--- src/rtl/pc_sequencer.sv ---
// Program counter and fetch sequencer for the single-cycle core.
// Optional misaligned-redirect trap is enabled by defining PC_SEQ_MISALIGN_TRAP_EN.
module pc_sequencer #(
  parameter int unsigned                    AddressWidth = 10,
  parameter logic [AddressWidth-1:0]        ResetVector  = '0,
  parameter int unsigned                    InstretWidth = 32
) (
  input  logic                    clk_i,
  input  logic                    rst_ni,
  input  logic                    en_i,
  input  logic                    halt_i,
  input  logic                    imem_ready_i,
  input  logic                    pc_src_sel_i,
  input  logic [AddressWidth-1:0] pc_target_i,
  output logic [AddressWidth-1:0] pc_o,
  output logic [AddressWidth-1:0] pc_plus4_o,
  output logic                    fetch_req_o,
  output logic                    retire_o,
  output logic                    halted_o,
  output logic                    fault_o,
  output logic [InstretWidth-1:0] instret_o,
  output logic [1:0]              state_o
);

  typedef enum logic [1:0] {
    ST_IDLE  = 2'b00,
    ST_RUN   = 2'b01,
    ST_HALT  = 2'b10,
    ST_FAULT = 2'b11
  } state_t;

  state_t                  state_r;
  state_t                  state_next_s;
  logic [AddressWidth-1:0] pc_r;
  logic [AddressWidth-1:0] pc_next_s;
  logic [AddressWidth-1:0] pc_plus4_s;
  logic [AddressWidth-1:0] commit_target_s;
  logic [InstretWidth-1:0] instret_r;
  logic [InstretWidth-1:0] instret_next_s;
  logic                    fetch_req_s;
  logic                    misalign_s;
  logic                    retire_s;

  function automatic logic [AddressWidth-1:0] add4(input logic [AddressWidth-1:0] a);
    add4 = a + AddressWidth'(4);
  endfunction

  function automatic logic low_bits_set(input logic [AddressWidth-1:0] a);
    low_bits_set = (a[1:0] != 2'b00);
  endfunction

  // Fetch/retire qualification and the address committed on a redirect
  always_comb begin
    pc_plus4_s  = add4(pc_r);
    fetch_req_s = (state_r == ST_RUN) && en_i;
`ifdef PC_SEQ_MISALIGN_TRAP_EN
    misalign_s      = pc_src_sel_i && low_bits_set(pc_target_i);
    commit_target_s = pc_target_i;
`else
    misalign_s      = 1'b0;
    commit_target_s = {pc_target_i[AddressWidth-1:2], 2'b00};
`endif
    retire_s = fetch_req_s && imem_ready_i && !misalign_s;
  end

  // Next-state, next-PC and retire-count logic
  always_comb begin
    state_next_s   = state_r;
    pc_next_s      = pc_r;
    instret_next_s = instret_r;
    case (state_r)
      ST_IDLE: begin
        if (en_i) begin
          state_next_s = ST_RUN;
        end else begin
          state_next_s = ST_IDLE;
        end
      end
      ST_RUN: begin
        if (!en_i) begin
          state_next_s = ST_IDLE;
        end else if (misalign_s && imem_ready_i) begin
          // Faulting instruction keeps its PC so software can inspect it
          state_next_s = ST_FAULT;
        end else if (retire_s) begin
          pc_next_s      = pc_src_sel_i ? commit_target_s : pc_plus4_s;
          instret_next_s = instret_r + InstretWidth'(1);
          if (halt_i) begin
            state_next_s = ST_HALT;
          end else begin
            state_next_s = ST_RUN;
          end
        end else begin
          state_next_s = ST_RUN;
        end
      end
      ST_HALT: begin
        state_next_s = ST_HALT;
      end
      ST_FAULT: begin
        state_next_s = ST_FAULT;
      end
      default: begin
        state_next_s = ST_IDLE;
      end
    endcase
  end

  // State, PC and retired-instruction counter registers
  always_ff @(posedge clk_i or negedge rst_ni) begin
    if (!rst_ni) begin
      state_r   <= ST_IDLE;
      pc_r      <= ResetVector;
      instret_r <= '0;
    end else begin
      state_r   <= state_next_s;
      pc_r      <= pc_next_s;
      instret_r <= instret_next_s;
    end
  end

  assign pc_o        = pc_r;
  assign pc_plus4_o  = pc_plus4_s;
  assign fetch_req_o = fetch_req_s;
  assign retire_o    = retire_s;
  assign halted_o    = (state_r == ST_HALT);
`ifdef PC_SEQ_MISALIGN_TRAP_EN
  assign fault_o     = (state_r == ST_FAULT);
`else
  assign fault_o     = 1'b0;
`endif
  assign instret_o   = instret_r;
  assign state_o     = state_r;

endmodule

--- config.mk ---
export PLATFORM = ihp-sg13g2
export DESIGN_NAME = pc_sequencer
export DESIGN_NICKNAME = d
export VERILOG_FILES = /design/src/rtl/pc_sequencer.sv
export SDC_FILE = /design/constraint.sdc
export NUM_CORES = 1
export LEC_CHECK = 0
export BUFFER_PORTS_ARGS = -buffer_cell sg13g2_buf_1
export CAP_MARGIN = 20
export CORE_MARGIN = 24
export CORE_UTILIZATION = 24
export CTS_BUF_LIST = sg13g2_buf_2
export DETAILED_ROUTE_END_ITERATION = 6
export PLACE_DENSITY_LB_ADDON = 0.1
export RECOVER_POWER = 50
export SLEW_MARGIN = 20
export SYNTH_ARGS = -nofsm -noshare
export SYNTH_HDL_FRONTEND = slang
export SYNTH_SLANG_ARGS = --single-unit
--- constraint.sdc ---
create_clock -name clk_i -period 3.1 [get_ports clk_i]
set_input_delay 0.155 -clock clk_i [delete_from_list [all_inputs] [get_ports clk_i]]
set_output_delay 0.155 -clock clk_i [all_outputs]
set_load 0.02 [all_outputs]
---- Word-level counts from Yosys, hierarchy flattened ----
Index checks and enable logic that the tools add are counted.
storage, ports and cells
  bits in registers ....................... 44
  input bits .............................. 16
  logic and storage cells ................. 18
operators by class
  $add $sub $neg .......................... 2
  equality and inequality tests ........... 3
  muxes and demuxes ....................... 6
  reductions and logical operators ........ 4
operators with widths
  kind                   count
  $add 32x1->32 const B  1
  $add 10x3->10 const B  1
  $mux 10                1
  $pmux 2 s4             1
  $mux 2                 3
  $eq 2x2->1 const B     2
  $reduce_and 3->1       1
  $eq 2x1->1 const B     1
  $logic_and 1x1->1      2
  $logic_not 2->1        1
  $mux 1                 1

---- Depth between registers and ports, before layout ----
Gate-level depths: netlist of run 1.
  depth in word-level cells ............... 6
  mapped depth ............................ 6
  gate-level depth less buffers ........... 6

---- Worst setup path before layout of run 1 ----
No wires, ideal clock.
  path kind ............................... register to register
  start ................................... reg state_r[1], in the netlist state_o[1]
  end ..................................... reg instret_r[23], in the netlist instret_o[23]
  setup time .............................. 0.126 ns
  arrival ................................. 1.136 ns
  path slack .............................. 1.839 ns
  stages on the path, launching flop included .. 7
  buffers on the path ..................... 1
  period minus slack after synthesis ...... 1.261 ns
  cells stage by stage .................... dfrbpq_1 > nand2b_2 > nor4_2 > nand4_1 > buf_4 > nor3_2 > xor2_1
between the ends
  longest elaborated chain between the ends .. 4
ends and longest elaborated chain
  item                                 line    text
  start: declaration                   32      state_t state_r;
  start signal: assignment             116     state_r <= state_next_s;
  $eq 2x1->1 *                         55, 71
  $logic_and 1x1->1                    55      fetch_req_s = (state_r == ST_RUN) && en_i;
  $logic_and 1x1->1                    63      retire_s = fetch_req_s && imem_ready_i && !misalign_s;
  $reduce_and 3->1 (no source line) *  -
  end signal: assignment               118     instret_r <= instret_next_s;
  end: declaration                     38      logic [InstretWidth-1:0] instret_r;
Mark *: on every way between the ends. The rest lies on a longest branch, timed or not.
A chain may end at the register's enable or synchronous reset.

---- Worst setup path after layout of run 1 ----
  start ................................... reg state_r[1], in the netlist state_o[1]
  end ..................................... reg instret_r[21], in the netlist instret_o[21]
The elaborated chain is that of the path after synthesis.

==> results by group, run 1 <==
Pwr
  – LEAKAGE: 686 nW
  – Clock share of power: 0.133
  – Worst VDD drop: 3.03 mV
  – Gate power share: 0.231
  – Total Power: 1.40 mW
  – Pwr Density: 316 mW/mm^2
  – Net Sw Frac: 0.282
  – Sw power: 0.396 mW
  – Design internal power: 1.01 mW
  – Sequential Power Share: 0.636

Timing
  – Setup TNS: 0 ps
  – Final setup viols: 0
  – Tcrit/Tclk final: 0.551
  – Final Hold Fails: 0
  – Fin. max-slew vios: 0
  – Worst slew pin tran: 503 ps
  – Fin crit period: 1710 ps
  – Fmax: 0.586 GHz
  – Worst Skew: 9.64 ps
  – RSZ-0062 raised after global routing: no
  – Max-fanout violation count: 0
  – Relative slew slack: 0.800

Die
  – Core box area: 0.0153 sq mm
  – Die area: 0.0304 sq mm
  – Rows: 32
  – Die height: 174 um
  – Initial core utilization: 0.251
  – Die W: 174 um
  – Well Taps: 0
  – Top-Level Pins: 74

Clock tree
  – CTS Buf Count: 9
  – CTS tree: done
  – Clk Latency, worst-skew pair: 260 ps
  – Clock transition at path regs: 70 ps
  – Hold Buf Count CTS: 0
  – # clock sinks: 42
  – H-Tree Depth: 3
  – CTS max path bufs: 2
  – Post-CTS setup buffer count: 0
  – Post-CTS sizing: 0
  – Root Driver: buf_2

Worst setup path
  – FF-to-FF Start: state_o[1]$_DFF_PN0_
  – Setup crit end kind: flop
  – R2r setup slk: 1390 ps
  – Required time of the worst setup path: 3240 ps
  – Crit path launch: state_o[1]$_DFF_PN0_
  – Crit path DAT: 1840 ps
  – Setup CP Type: reg2reg
  – Startpoint types: flop
  – Critical path peak fanout: 8

Detailed routing
  – Metal4 Routed Length: 9 um
  – First DRT Iteration DRCs: 53
  – Post-route DRC violation count: 0
  – Metal2 Wirelength: 4360 um
  – Final WL: 8090 um
  – Initial DRT Pass Iterations: 4
  – Final antenna-violating net count: 0
  – Vias: 1576
  – DR WL/cell: 27.2 um
  – Vias per inst: 5.31
  – Metal3 wire len: 3720 um

Worst hold path
  – Hold WC Path Type: in2reg
  – HP Start: pc_target_i[2]

Synth
  – Gate Count Post-Synth: 212
  – Synthesized cell area: 0.00383 sq mm
  – Syn avg cell area: 18.1 sq um
  – Largest area contributor in the netlist: dfrbpq_1
  – Sequential share of the synthesized area: 0.537
  – Top-area cell type share of the netlist area: 0.537
  – FF+latch count, synth: 42
  – Most area-consuming cells after synthesis: dfrbpq_1 (54%), xnor2_1 (8.7%), xor2_1 (6.1%)
  – YS warnings: 1
  – Yosys cell types: 32

Run status
  – Status: finished, final reports clean

Placement
  – IO Port Bufs: 66
  – Detailed placer's ending HPWL: 6580 um
  – Global placement routability congestion: 0.521

Layout
  – Area delta synth->final: 15.9%
  – Number of diodes: 0
  – Layout Nets: 309
  – Fraction of layout instances using a drive strength above 1: 0.0572

Run
  – Number of max-cap violations: 0

Global routing
  – Global-route wire length before repair: 12700 um
  – Total congestion overflow: 0
  – Pin count of the biggest net entering global routing: 9
  – Initial antenna violation count: 0
  – Vias in the first global route: 1790
  – Gr usage total: 0.0381
## power groups by stage
stage | sequential (mW) | combinational, mW | clock, mW
final | 0.894 | 0.324 | 0.186
after global routing | 0.907 | 0.368 | 0.221
after CTS | 0.896 | 0.342 | 0.198
after detailed placement | 0.911 | 0.341 | 0
after global placement | 0.910 | 0.342 | 0
after floorplan | 0.938 | 0.171 | 0
## registers in the layout, summed over array words and instances (netlist names)
| register | cells |
|---|---|
| state_o | 2 |
| instret_o | 32 |
| pc_o | 8 |
## layout by cell type (no fill, tap or decap), types with 4 or more instances in the layout
master    instances
xnor2_1          23
a21oi_1           4
nor2_1           15
nor4_1            4
buf_1            78
tielo             5
o21ai_1           8
buf_2             9
dfrbpq_1         42
nand2b_1          4
xor2_1           16
nand3_1          14
inv_1            20
nand4_1           8
nor3_2            5
nand2_1          17
nor3_1            5
## cell families (layout without fill, tap and decap cells)
kind of cell	count (synthesis)	in the layout	synth area share
and+or+nand+nor	85	85	0.215
DFF	42	42	0.537
xor gates and xnor gates	39	39	0.148
buffers and inverters	26	107	0.0446
AOI/OAI and AO/OA	17	17	0.0440
muxes	2	2	0.00948
other	1	5	0.00190
## metrics by stage
stage | area, sq um | setup slack, ps | std cells | util | hold slack, ps
global placement | 4330 | 1380 | 282 | 0.284 | 264
global route | 4440 | 1200 | 297 | 0.291 | 35.5
CTS | 4440 | 1340 | 297 | 0.291 | 52.7
detailed placement | 4330 | 1380 | 282 | 0.284 | 268
finish | 4440 | 1390 | 297 | 0.291 | 69.9
floorplan | 3860 | 1840 | 216 | - | 252
## synth_stat cells
cell	number
or2_1	1
or4_1	1
nand4_1	8
nor4_1	4
nand3b_1	1
and4_1	1
inv_1	14
o21ai_1	8
xor2_1	16
dfrbpq_1	42
or3_2	1
a21oi_1	4
mux2_1	2
tielo	1
nor4_2	1
a21o_1	1
nor2b_1	2
xnor2_1	23
nand2b_2	1
nor3_2	5
buf_1	11
buf_4	1
nor3_1	5
nand2_1	17
and3_1	3
a22oi_1	3
nor2_1	15
or2_2	1
a221oi_1	1
nand3_1	14
nand2b_1	3
and2_1	1
## per-layer routing
layer   vias to the layer above  GRT usage  share of wire
Metal5                        -          0              0
Metal4                        0          0         0.0011
Metal3                        4     0.0632           0.46
Metal2                      672     0.0923           0.54
Metal1                      900          -              -
## final timing paths
kind                                        endpoint  cells past startpoint
max                        instret_o[21]$_DFFE_PN0P_                      6
min                              pc_o[2]$_DFFE_PN0P_                      3
max reg2reg                instret_o[21]$_DFFE_PN0P_                      6
min reg2reg                instret_o[31]$_DFFE_PN0P_                      1
max in group asynchronous  instret_o[11]$_DFFE_PN0P_                      3
min in group asynchronous        pc_o[6]$_DFFE_PN0P_                      1
## critical path, stage by stage (launching register included)
cell	delay (ps)
dfrbpq_1	220
nand2b_1	140
nor4_2	250
nand4_1	490
buf_1	240
nor3_2	120
xor2_1	120
## layout make-up
class | instances | area, sq um
Fill cell | 1057 | 10800
Sequential cell | 42 | 2060
Multi-Input combinational cell | 143 | 1590
Timing Repair Buffer | 78 | 566
Clock buffer | 9 | 81.6
Inverter | 14 | 76.2
Tie cell | 5 | 36.3
Clock inverter | 6 | 32.7
(Power assumes the default switching activity.)
==> inputs of run 2 (changes only) <==
- ABC_AREA: unset -> 1
- clock period: 3.1 -> 1.8 ns (I/O delays scaled with it)
==> results by group, run 2 <==
Detailed routing
  – DR WL/cell: 25.4 um
  – Vias: 1616
  – Final WL: 8000 um
  – Final antenna-violating net count: 0
  – Post-route DRC violation count: 0
  – Vias per inst: 5.13
  – First DRT Iteration DRCs: 49
  – Initial DRT Pass Iterations: 4

Layout
  – Area delta synth->final: 18.8%
  – Most common cell after layout, fill and taps aside: buf_1
  – Final Non-Filler Cells: 315
  – Commonest cells after routing, fill and taps aside: buf_1 (79), dfrbpq_1 (42), inv_1 (36)
  – Max reg flops: 32
  – Layout Nets: 327
  – Fraction of layout instances using a drive strength above 1: 0.0508
  – Fill count: 1044
  – Number of diodes: 0

Synth
  – Top FF cell, synth: dfrbpq_1
  – Yosys cell types: 22
  – FF+latch count, synth: 42
  – Sequential share of the synthesized area: 0.559
  – Most common cell in the netlist: dfrbpq_1
  – Gate Count Post-Synth: 223
  – YS warnings: 1
  – Synthesized cell area: 0.00368 sq mm
  – Top-area cell type share of the netlist area: 0.559
  – Commonest cells post-synth: dfrbpq_1 (42), nand2_1 (33), inv_1 (30), a21oi_1 (18), xnor2_1 (16)
  – Most area-consuming cells after synthesis: dfrbpq_1 (56%), nand2_1 (6.5%), xnor2_1 (6.3%)
  – Syn avg cell area: 16.5 sq um
  – Largest area contributor in the netlist: dfrbpq_1

Timing
  – Final setup viols: 0
  – Fin. max-slew vios: 0
  – Max-fanout violation count: 0
  – Worst slew pin tran: 288 ps
  – Worst Skew: 6.43 ps
  – Relative slew slack: 0.885
  – Final Hold Fails: 0
  – Setup TNS: 0 ps
  – Fmax: 0.682 GHz
  – Tcrit/Tclk final: 0.815
  – Fin crit period: 1470 ps
  – RSZ-0062 raised after global routing: no

Clock tree
  – Post-CTS setup buffer count: 0
  – CTS Buf Count: 9
  – H-Tree Depth: 3
  – Clk Latency, worst-skew pair: 250 ps
  – # clock sinks: 42
  – CTS tree: done
  – Clock transition at path regs: 70 ps
  – CTS max path bufs: 2
  – Root Driver: buf_2

Die
  – Top-Level Pins: 74
  – Die area: 0.0295 sq mm
  – Die W: 172 um
  – Rows: 32
  – Core box area: 0.0149 sq mm
  – Die height: 172 um
  – Initial core utilization: 0.246
  – Well Taps: 0

Placement
  – IO Port Bufs: 66
  – Placed cells: 298
  – Global placement routability congestion: 0.507
  – Detailed placer's ending HPWL: 6570 um

Worst setup path
  – FF-to-FF Start: instret_o[15]$_DFFE_PN0P_
  – Startpoint types: flop
  – Setup CP Type: reg2out
  – Worst Reg2Reg Path Length in Cells: 7
  – Required time of the worst setup path: 1710 ps
  – Critical path peak fanout: 6
  – Setup crit end kind: primary output
  – Crit path DAT: 1380 ps
  – Crit path launch: pc_o[2]$_DFFE_PN0P_

Pwr
  – Net Sw Frac: 0.154
  – Worst VDD drop: 4.12 mV
  – Gate power share: 0.021
  – Sequential Power Share: 0.769
  – Design internal power: 1.32 mW
  – LEAKAGE: 666 nW
  – Sw power: 0.240 mW
  – Clock share of power: 0.210
  – Pwr Density: 356 mW/mm^2

Global routing
  – Global-route wire length before repair: 12300 um
  – Initial antenna violation count: 0
  – Total congestion overflow: 0
  – Pin count of the biggest net entering global routing: 9
  – Metal2 GRT Util: 0.0859
  – Top Usage Layer GRT: Metal2
  – Metal4 usage: 0
  – Metal3 usage: 0.0701
  – Gr usage total: 0.0386
  – Vias in the first global route: 1807

Worst hold path
  – Hold depth: 3
  – HP Start: pc_target_i[7]
  – Hold WC Path Type: in2reg

Run status
  – Status: finished, final reports clean

Run
  – Number of max-cap violations: 0
==> run 2: changes by cell type in the layout (fill, tap and decap cells not counted), sizes merged, moves of 3 or more <==
cell    before  now
a21oi        4   18
a22oi        3    8
and3         3    0
inv         20   38
nand2       17   34
nand2b       4    0
nand3       14    9
nor2b        2   11
nor3        10    7
o21ai        8    5
xnor2       23   16
xor2        16    8
==> run 2: path summary, 6_finish.rpt <==
check | slack [ps] | end
worst max-delay path | 330 | pc_plus4_o[9]
worst min-delay path | 40 | pc_o[7]$_DFFE_PN0P_
worst max register to register | 370 | instret_o[30]$_DFFE_PN0P_
worst min register to register | 280 | instret_o[31]$_DFFE_PN0P_
max in group asynchronous | 1210 | instret_o[5]$_DFFE_PN0P_
min in group asynchronous | 170 | pc_o[9]$_DFFE_PN0P_
==> run 2: area by class of cell <==
type	instances	area [sq um]	area share
tie cells	5	36.3	0.00831
inverters	32	181	0.0415
multi-input cells	140	1370	0.314
repair buffers	81	606	0.139
flip-flops and latches	42	2060	0.471
clock inverters	6	32.7	0.00748
clock buffers	9	81.6	0.0187
==> run 2: stage by stage <==
step	util	worst slack [ps]	hold WS (ps)	power, mW	cell area [sq um]
finish	0.293	334	44.5	1.56	4370
global route	0.293	87.4	4.24	1.62	4370
floorplan	-	414	187	1.23	3710
global placement	0.283	349	265	1.25	4220
CTS	0.293	286	22.8	1.58	4370
detailed placement	0.283	346	269	1.25	4220
==> run 2: power groups by stage <==
stage	Sequential (mW)	Clock, mW	Combinational (mW)
floorplan	1.22	0	0.00920
global placement	1.22	0	0.0319
detailed placement	1.22	0	0.0310
CTS	1.19	0.352	0.0338
global route	1.19	0.391	0.0377
finish	1.20	0.327	0.0329
==> run 2: cells by family (layout without fill, tap and decap cells) <==
logic type | after synthesis | in the layout | synth area share
and+or+nand+nor | 85 | 85 | 0.198
DFF | 42 | 42 | 0.559
buffers and inverters | 40 | 128 | 0.0651
AOI/OAI and AO/OA | 31 | 31 | 0.0803
xor gates and xnor gates | 24 | 24 | 0.0947
other | 1 | 5 | 0.00197
==> run 2: worst max-delay path, stage by stage, from the launching register on <==
cell	delay (ps)
dfrbpq_1	250
nand3_1	150
nor2_1	140
nand2_1	120
nor2_1	120
nand2_1	80
xnor2_1	110
buf_1	150
==> run 2: per-layer routing <==
metal | wire length, um | up-vias
Metal5 | 0 | -
Metal4 | 11 | 0
Metal3 | 4000 | 4
Metal2 | 3990 | 686
Metal1 | - | 926
==> run 2: what timing repair did <==
item                      in CTS  in global routing
hold endpoints to repair       2                  0
hold buffers                   2                  0
resized for setup              0                  0
